[config.mk]
export PLATFORM = ihp-sg13g2
export DESIGN_NAME = smart_light_sensor_frontend
export DESIGN_NICKNAME = d
export VERILOG_FILES = /design/src/rtl/smart_light_pkg.sv /design/src/rtl/sensor_debounce.sv /design/src/rtl/smart_light_sensor_frontend.sv
export SDC_FILE = /design/constraint.sdc
export NUM_CORES = 1
export LEC_CHECK = 0
export BUFFER_PORTS_ARGS = -buffer_cell sg13g2_buf_2
export CELL_PAD_IN_SITES_DETAIL_PLACEMENT = 0
export CELL_PAD_IN_SITES_GLOBAL_PLACEMENT = 1
export CORE_MARGIN = 20
export CORE_UTILIZATION = 49
export DETAILED_ROUTE_END_ITERATION = 12
export PLACE_DENSITY = 0.82
export SLEW_MARGIN = 0
export SYNTH_ARGS = -nofsm -noshare
export SYNTH_HDL_FRONTEND = slang
export SYNTH_SLANG_ARGS = --single-unit
[constraint.sdc]
create_clock -name clk -period 2.38 [get_ports clk]
set_clock_uncertainty 0.05 [all_clocks]
set_input_delay 0.238 -clock clk [delete_from_list [all_inputs] [get_ports clk]]
set_output_delay 0.238 -clock clk [all_outputs]
set_load 0.005 [all_outputs]
[src/rtl/smart_light_pkg.sv]
// Shared types and default constants for the smart lighting sensor front end.
// Used by the front end, the lighting controller and the benches, so that all
// agree on the ambient state encoding and on the default thresholds and timings.
package smart_light_pkg;

  typedef enum logic {AMB_DAY, AMB_NIGHT} amb_state_t;

  localparam int DEF_ADC_W       = 8;
  localparam int DEF_DARK_TH     = 60;
  localparam int DEF_LIGHT_TH    = 90;
  localparam int DEF_DEB_CYCLES  = 16;
  localparam int DEF_MOTION_HOLD = 64;
  localparam int DEF_AMB_QUAL    = 4;

endpackage

[src/rtl/sensor_debounce.sv]
// Push-button debouncer. A new level is accepted after DEB_CYCLES consecutive
// samples that differ from the current stable level. Any agreeing sample
// restarts the count. rise_pulse is high for exactly one cycle, the same cycle
// in which stable first reads 1.
// Ports:
//   clk, reset  clock, synchronous active-high reset
//   raw         button sample (1 = pressed), clk-synchronous
//   stable      debounced level
//   rise_pulse  one-cycle pulse on each accepted press
module sensor_debounce #(
  parameter int DEB_CYCLES = 16
) (
  input  logic clk,
  input  logic reset,
  input  logic raw,
  output logic stable,
  output logic rise_pulse
);

  localparam int CW = $clog2(DEB_CYCLES + 1);

  logic [CW-1:0] cnt;

  always_ff @(posedge clk) begin
    if (reset) begin
      stable     <= 1'b0;
      cnt        <= '0;
      rise_pulse <= 1'b0;
    end else begin
      rise_pulse <= 1'b0;
      if (raw != stable) begin
        // cnt never exceeds DEB_CYCLES-1, so it cannot wrap.
        if (cnt == CW'(DEB_CYCLES - 1)) begin
          stable     <= raw;
          cnt        <= '0;
          rise_pulse <= raw;
        end else begin
          cnt <= cnt + CW'(1);
        end
      end else begin
        cnt <= '0;
      end
    end
  end

endmodule

[src/rtl/smart_light_sensor_frontend.sv]
// Sensor conditioning front end for the smart lighting controller.
//   - Two debounced wall buttons -> manual_on / manual_off one-cycle pulses
//     (off wins when both land in the same cycle).
//   - PIR motion stretched by a retriggerable MOTION_HOLD-cycle hold.
//   - Ambient ADC samples drive a day/night FSM with hysteresis: AMB_QUAL
//     consecutive qualifying valid samples are needed to switch state.
// Ports:
//   clk, reset                          clock, synchronous active-high reset
//   pir_raw, btn_on_raw, btn_off_raw    raw sensor / button inputs
//   amb_valid, amb_data[ADC_W]          ambient sample strobe and value
//   motion, light_level(1=night)        conditioned levels
//   manual_on, manual_off               one-cycle button pulses
// Build option: define SENSOR_SYNC_EN to pass every input through a 2-flop
// synchronizer (all latencies grow by 2 cycles). Undefined, inputs are
// assumed to be synchronous to clk.
module smart_light_sensor_frontend
  import smart_light_pkg::*;
#(
  parameter int DEB_CYCLES  = DEF_DEB_CYCLES,
  parameter int MOTION_HOLD = DEF_MOTION_HOLD,
  parameter int ADC_W       = DEF_ADC_W,
  parameter int DARK_TH     = DEF_DARK_TH,
  parameter int LIGHT_TH    = DEF_LIGHT_TH,
  parameter int AMB_QUAL    = DEF_AMB_QUAL
) (
  input  logic             clk,
  input  logic             reset,
  input  logic             pir_raw,
  input  logic             btn_on_raw,
  input  logic             btn_off_raw,
  input  logic             amb_valid,
  input  logic [ADC_W-1:0] amb_data,
  output logic             motion,
  output logic             light_level,
  output logic             manual_on,
  output logic             manual_off
);

  if (DARK_TH >= LIGHT_TH) begin : g_bad_th
    $error("DARK_TH must be below LIGHT_TH");
  end
  if (DEB_CYCLES < 1 || AMB_QUAL < 1) begin : g_bad_cnt
    $error("DEB_CYCLES and AMB_QUAL must be at least 1");
  end

  localparam int HW = (MOTION_HOLD > 0) ? $clog2(MOTION_HOLD + 1) : 1;
  localparam int QW = $clog2(AMB_QUAL + 1);
  localparam int SW = ADC_W + 4;

  // ---- input conditioning ----
  logic             pir_s, on_s, off_s, av_s;
  logic [ADC_W-1:0] ad_s;

`ifdef SENSOR_SYNC_EN
  logic [1:0][SW-1:0] sync_q;

  always_ff @(posedge clk) begin
    if (reset) begin
      sync_q <= '0;
    end else begin
      sync_q[0] <= {pir_raw, btn_on_raw, btn_off_raw, amb_valid, amb_data};
      sync_q[1] <= sync_q[0];
    end
  end

  assign {pir_s, on_s, off_s, av_s, ad_s} = sync_q[1];
`else
  assign {pir_s, on_s, off_s, av_s, ad_s} =
    SW'({pir_raw, btn_on_raw, btn_off_raw, amb_valid, amb_data});
`endif

  // ---- buttons: [0] = on, [1] = off ----
  logic [1:0] btn_raw, btn_rise;
  logic [1:0] btn_level_unused;  // debounced levels are not consumed here

  assign btn_raw = {off_s, on_s};

  for (genvar i = 0; i < 2; i++) begin : g_btn
    sensor_debounce #(.DEB_CYCLES(DEB_CYCLES)) u_deb (
      .clk        (clk),
      .reset      (reset),
      .raw        (btn_raw[i]),
      .stable     (btn_level_unused[i]),
      .rise_pulse (btn_rise[i])
    );
  end

  // Pulses come straight from debouncer flops; the gate only resolves a tie.
  assign manual_off = btn_rise[1];
  assign manual_on  = btn_rise[0] & ~btn_rise[1];

  // ---- motion stretch ----
  logic [HW-1:0] hold;

  always_ff @(posedge clk) begin
    if (reset) begin
      hold   <= '0;
      motion <= 1'b0;
    end else begin
      if (pir_s)             hold <= HW'(MOTION_HOLD);
      else if (hold != '0)   hold <= hold - HW'(1);
      motion <= pir_s | (hold != '0);
    end
  end

  // ---- ambient day/night FSM ----
  amb_state_t    amb_state;
  logic [QW-1:0] qual;
  logic          amb_hit;

  // A sample qualifies if it argues for leaving the current state.
  always_comb begin
    amb_hit = 1'b0;
    if (amb_state == AMB_DAY) amb_hit = (ad_s < ADC_W'(DARK_TH));
    else                      amb_hit = (ad_s > ADC_W'(LIGHT_TH));
  end

  always_ff @(posedge clk) begin
    if (reset) begin
      amb_state   <= AMB_DAY;
      qual        <= '0;
      light_level <= 1'b0;
    end else if (av_s) begin
      if (amb_hit) begin
        if (qual == QW'(AMB_QUAL - 1)) begin
          amb_state   <= (amb_state == AMB_DAY) ? AMB_NIGHT : AMB_DAY;
          light_level <= (amb_state == AMB_DAY);
          qual        <= '0;
        end else begin
          qual <= qual + QW'(1);
        end
      end else begin
        qual <= '0;
      end
    end
  end

endmodule

==> impl_summary.log, run 1 <==
[metrics] Detail Route Metal3 WL: 1350 um
[metrics] run status: finished clean
[metrics] sequential cell area fraction in the yosys report: 0.567
[metrics] Yosys warning total: 1
[metrics] achievable frequency: 1.05 GHz
[metrics] Residual DRC: 0
[metrics] H-Tree Depth: 2
[metrics] flip-flop and latch count after synthesis: 26
[metrics] relative max-transition margin: 0.894
[metrics] total routed wirelength: 3240 um
[metrics] Avg Synthesized Cell Area: 18.0 sq um
[metrics] First DRT Iteration DRCs: 37
[metrics] quantity of I/O buffers inserted on ports: 17
[metrics] number of tap cells added at floorplan: 0
[metrics] CTS tree: done
[metrics] Clock Sinks: 26
[metrics] Synth Instances: 125
[metrics] pwr/cell area: 307 nW/um^2
[metrics] Die Span Y: 108 um
[metrics] post-route clock period utilization: 0.401
[metrics] postcts setup bufs: 0
[metrics] minimum clock period after layout: 0.954 ns
[metrics] category of the worst setup path launch point: register
[metrics] Arr. time, crit path: 0.99 ns
[metrics] die outline width: 108 um
[metrics] number of antenna violations at the first check in global routing: 0
[metrics] Tot GR Track Use: 0.0449
[metrics] transition at the pin with the smallest max-transition slack: 0.265 ns
[metrics] maximum clock insertion buffer count: 2
[metrics] placeable core region: 4320 sq um
[metrics] Worst VDD drop: 0.00170 V
[metrics] Fill cells: 232
[metrics] TritonCTS Buffers: 5
[metrics] CTS root buf: buf_2
[metrics] Placed Instance Area: 2590 sq um
[metrics] weighted congestion at the end of routability-driven global placement: 0.488
[metrics] post-cts gate resize count: 0
[metrics] count of maximum capacitance violations: 0
[metrics] quantity of hold-fixing buffers added after cts: 0
[metrics] data required time of the critical path: 2.42 ns
[metrics] Total Nets Final: 189
[metrics] worst-path fanout max: 5
[metrics] Boundary Pins: 18
[metrics] total negative slack: 0 ns
[metrics] DRT Metal2 WL: 1870 um
[metrics] GRT overflow: 0
[metrics] Total Die Area: 11600 sq um
[metrics] number of slew-limit violations in the final report: 0
[metrics] DPL Wire Length: 2540 um
[metrics] vias: 926
[metrics] diodes inserted: 0
[metrics] starting utilization of the core area: 0.520
[metrics] number of setup violations in the final report: 0
[metrics] Area Growth Syn to Fin: 17.8%
[metrics] number of nets with antenna violations after detailed routing: 0
[metrics] critical setup path kind: register to register
[metrics] largest net degree at the start of global routing: 9
[metrics] total iterations of the first detailed-routing run: 4
[metrics] wire per inst: 18.5 um
[metrics] Min-Delay Path Class: primary input to register
[metrics] CTS clk-pin slew, worst paths: 0.08 ns
[metrics] Leakage: 113 nW
[metrics] most frequent cells in the layout: dfrbpq_1, tiehi, buf_2
[metrics] via count of the first global-routing pass: 975
[metrics] first-pass GRT wire length: 5530 um
[metrics] ratio of cells with drive above 1 in the final layout: 0.160
[metrics] endpoint class of the critical path: register
[metrics] Via density: 5.29
[metrics] Synth Cell Area: 2250 sq um
[metrics] pins over their fanout limit: 0
[metrics] Hold Violations, Final: 0
[metrics] number of placement rows: 17
[metrics] fin area: 2650 sq um
[metrics] setup repair after global routing missed its margin: false
[metrics] detailed-routed wire length on Metal4: 17 um
[metrics] Clock Latency Late Sink: 0.21 ns
[metrics] count of different cell masters after synthesis: 28
area by class of cell:
class,count,area (sq um),area share
flip-flops and latches,26,1270,0.481
multi-input cells,92,931,0.352
clock buffers,5,45.4,0.0171
inverters,6,34.5,0.0130
tie cells,26,189,0.0713
repair buffers,18,161,0.0610
clock inverters,2,10.9,0.00412
where the power goes:
group | internal [W] | switching (W)
clock network | 0.0000449 | 0.0000886
registers | 0.000601 | 0.00000912
logic | 0.0000336 | 0.0000337
final timing paths:
| kind | startpoint | depth (start not counted) | to | slack (ns) |
|---|---|---|---|---|
| setup / recovery | hold[0] | 4 | hold[5] | 1.43 |
| hold / removal | amb_valid | 2 | qual[2] | 0.15 |
| setup reg to reg | hold[0] | 4 | hold[5] | 1.43 |
| hold reg to reg | qual[2] | 2 | qual[2] | 0.23 |
through the flow:
stage	util	hold slack (ns)	setup WS (ns)	cells	total power, W
after detailed placement	0.600	0.216	1.31	168	0.000690
after floorplan	-	0.199	1.53	150	0.000669
after CTS	0.613	0.137	1.41	175	0.000817
after global placement	0.600	0.239	1.36	168	0.000688
final	0.613	0.147	1.43	175	0.000811
after global routing	0.613	0.123	1.35	175	0.000843
registers in the layout, indices dropped and copies added (netlist names):
name / cells
g_btn.u_deb.cnt: 10
light_level: 1
motion: 1
g_btn.u_deb.rise_pulse: 2
qual: 3
hold: 7
g_btn.u_deb.stable: 2
routing by layer:
layer,GRT usage,vias up,share of wire
Metal1,-,527,-
Metal2,0.114,395,0.58
Metal5,0,-,0
Metal4,0,0,0.0053
Metal3,0.0709,4,0.42
worst max-delay path, cell delays in order (launching register included):
cell,delay (ns)
dfrbpq_1,0.23
nor4_2,0.24
nor2b_2,0.17
nand2b_1,0.08
a21oi_1,0.06
kinds of logic (layout without fill, tap and decap cells):
kind of cell	Yosys count	after routing	share of synthesized area
and+or+nand+nor	62	62	0.263
other	1	26	0.00323
DFF	26	26	0.567
xor gates and xnor gates	8	8	0.0517
AOI/OAI and AO/OA	22	22	0.0994
buffers and inverters	6	31	0.0153
cells in the mapped netlist (all sizes together):
cell / instances / area [sq um]
dfrbpq: 26 / 1270
nor2: 14 / 102
nand2: 12 / 87.1
a21oi: 11 / 99.8
inv: 6 / 34.5
o21ai: 6 / 54.4
xor2: 6 / 87.1
nand2b: 5 / 45.4
nand4: 5 / 54.4
nor2b: 5 / 49.0
nor3: 4 / 36.3
a221oi: 3 / 43.5
nand3b: 3 / 38.1
nor4: 3 / 54.4
a21o: 2 / 25.4
and2: 2 / 18.1
and4: 2 / 29.0
nand3: 2 / 18.1
or2: 2 / 20.0
or3: 2 / 27.2
xnor2: 2 / 29.0
and3: 1 / 12.7
tiehi: 1 / 7.26
No activity file was read; power rests on OpenSTA's default activity.
==> run 2, diff against run 1 <==
Settings changed: CORE_UTILIZATION 49 to 45, PLACE_DENSITY 0.82 to 0.75.
Clock period 2.38 ns to 0.9 ns, I/O delays scaled along.
==> run 2 against run 1 <==
- sequential cell count unchanged
- hold slack worse by 0.13 ns
- register-to-register slack got worse by 1.4 ns
- non-clock buffer count increased by 13
- critical path type unchanged
- critical endpoint unchanged
==> impl_summary.log, run 2 (synthesis results as in run 1) <==
[metrics] Boundary Pins: 18
[metrics] Die Span Y: 111 um
[metrics] critical path's top delay family: simple AND/OR/NAND/NOR gates
[metrics] diodes inserted: 0
[metrics] starting utilization of the core area: 0.499
[metrics] wire per inst: 18.5 um
[metrics] TritonCTS Buffers: 5
[metrics] number of slew-limit violations in the final report: 0
[metrics] maximum clock insertion buffer count: 2
[metrics] achievable frequency: 1.16 GHz
[metrics] largest reg by FF count: g_btn.u_deb.cnt
[metrics] fin area: 2780 sq um
[metrics] Clock Sinks: 26
[metrics] quantity of hold-fixing buffers added after cts: 0
[metrics] internal power: 0.00191 W
[metrics] Tot GR Track Use: 0.0427
[metrics] minimum clock period after layout: 0.859 ns
[metrics] number of placement rows: 17
[metrics] Via density: 5.26
[metrics] transition at the pin with the smallest max-transition slack: 0.219 ns
[metrics] switching fraction of total power: 0.160
[metrics] CTS root buf: buf_4
[metrics] worst-path fanout max: 5
[metrics] largest registers: g_btn.u_deb.cnt (10), hold (7), qual (3)
[metrics] H-Tree Depth: 2
[metrics] Area Growth Syn to Fin: 23.7%
[metrics] number of antenna violations at the first check in global routing: 0
[metrics] post-route clock period utilization: 0.954
[metrics] First DRT Iteration DRCs: 34
[metrics] DPL Wire Length: 2720 um
[metrics] pwr/cell area: 819 nW/um^2
[metrics] relative max-transition margin: 0.913
[metrics] ratio of cells with drive above 1 in the final layout: 0.186
[metrics] first-pass GRT wire length: 5800 um
[metrics] CTS clk-pin slew, worst paths: 0.05 ns
[metrics] endpoint class of the critical path: register
[metrics] number of nets with antenna violations after detailed routing: 0
[metrics] Hold Slack: 0.0222 ns
[metrics] number of setup violations in the final report: 0
[metrics] total iterations of the first detailed-routing run: 4
[metrics] critical setup path kind: register to register
[metrics] quantity of I/O buffers inserted on ports: 17
[metrics] Min-Delay Path Class: primary input to register
[metrics] buffering stage count on the worst path with inverters included: 0
[metrics] weighted congestion at the end of routability-driven global placement: 0.492
[metrics] die outline width: 111 um
[metrics] total routed wirelength: 3480 um
[metrics] leading cell type in the layout, fill and taps excluded: tiehi
[metrics] Placed Instance Area: 2650 sq um
[metrics] Fill cells: 245
[metrics] Clock Latency Late Sink: 0.19 ns
[metrics] Hold Violations, Final: 0
[metrics] Combinational Power Share: 0.086
[metrics] largest net degree at the start of global routing: 8
[metrics] placeable core region: 4500 sq um
[metrics] run status: finished clean
[metrics] setup repair after global routing missed its margin: false
[metrics] vias: 988
[metrics] GRT overflow: 0
[metrics] CTS tree: done
[metrics] data required time of the critical path: 0.92 ns
[metrics] flop2flop setup slack: 0.04 ns
[metrics] Leakage: 117 nW
[metrics] clock network power share: 0.201
[metrics] number of tap cells added at floorplan: 0
[metrics] Critical Path Max Stage Delay: 0.21 ns
[metrics] Total Die Area: 12200 sq um
[metrics] Worst VDD drop: 0.00578 V
[metrics] share of power burned in registers: 0.713
[metrics] Total Nets Final: 202
[metrics] via count of the first global-routing pass: 1004
[metrics] cells along the critical path: or3_2 -> nor4_2 -> nand2_1 -> a21oi_1
[metrics] Sw Pwr: 0.000363 W
[metrics] Residual DRC: 0
[metrics] Arr. time, crit path: 0.88 ns
[metrics] total negative slack: 0 ns
[metrics] Critical Path Slowest Stage Cell: dfrbpq_2
[metrics] pins over their fanout limit: 0
[metrics] category of the worst setup path launch point: register
[metrics] most frequent cells in the layout: tiehi, dfrbpq_1, buf_2
[metrics] flip-flop count of the largest register after layout: 10
[metrics] count of maximum capacitance violations: 0
-- run 2: cell types whose count changed in the layout (fill, tap and decap cells not counted) --
cell,previous run,this run
buf_2,22,18
dfrbpq_1,26,20
buf_4,0,5
dfrbpq_2,0,6
buf_1,1,13
-- run 2: path summary, 6_finish.rpt --
kind,cells after the start,startpoint,end
setup / recovery,4,hold[0],hold[5]
hold / removal,2,amb_valid,qual[2]
setup reg to reg,4,hold[0],hold[5]
hold reg to reg,2,qual[2],qual[2]
-- run 2: through the flow --
| step | total power, W | setup WS [ns] | util | cells |
|---|---|---|---|---|
| 6_report | 0.00228 | 0.0410 | 0.617 | 188 |
| 2_1_floorplan | 0.00177 | 0.0854 | - | 150 |
| 5_1_grt | 0.00236 | 0.00271 | 0.617 | 188 |
| 4_1_cts | 0.00228 | 0.0195 | 0.608 | 184 |
| 3_5_place_dp | 0.00183 | 0.0276 | 0.589 | 177 |
| 3_3_place_gp | 0.00183 | 0.0551 | 0.589 | 177 |
-- run 2: routing by layer --
layer,wire [um],track usage,part of all wire,vias to the layer above
Metal2,2040,0.111,0.59,425
Metal5,0,0,0,-
Metal3,1410,0.0656,0.41,10
Metal1,-,-,-,553
Metal4,22,0,0.0063,0
-- run 2: power groups by stage --
stage	logic, W	registers (W)	clock network [W]
floorplan	0.000126	0.00164	0
global placement	0.000189	0.00164	0
detailed placement	0.000192	0.00164	0
CTS	0.000193	0.00162	0.000470
global route	0.000219	0.00162	0.000518
finish	0.000195	0.00162	0.000459
-- run 2: area by class of cell --
| cell class | count | area (sq um) | area share |
|---|---|---|---|
| inverter | 6 | 34.5 | 0.0124 |
| clock buffer | 5 | 72.6 | 0.0261 |
| timing repair buffer | 31 | 258 | 0.0927 |
| clock inverter | 2 | 10.9 | 0.00392 |
| multi-input combinational | 92 | 931 | 0.335 |
| sequential | 26 | 1280 | 0.462 |
| tie | 26 | 189 | 0.0679 |
-- run 2: timing repair --
action	CTS	global route
gates resized for setup	0	6
setup buffers	0	4
endpoints found under the setup margin	0	6
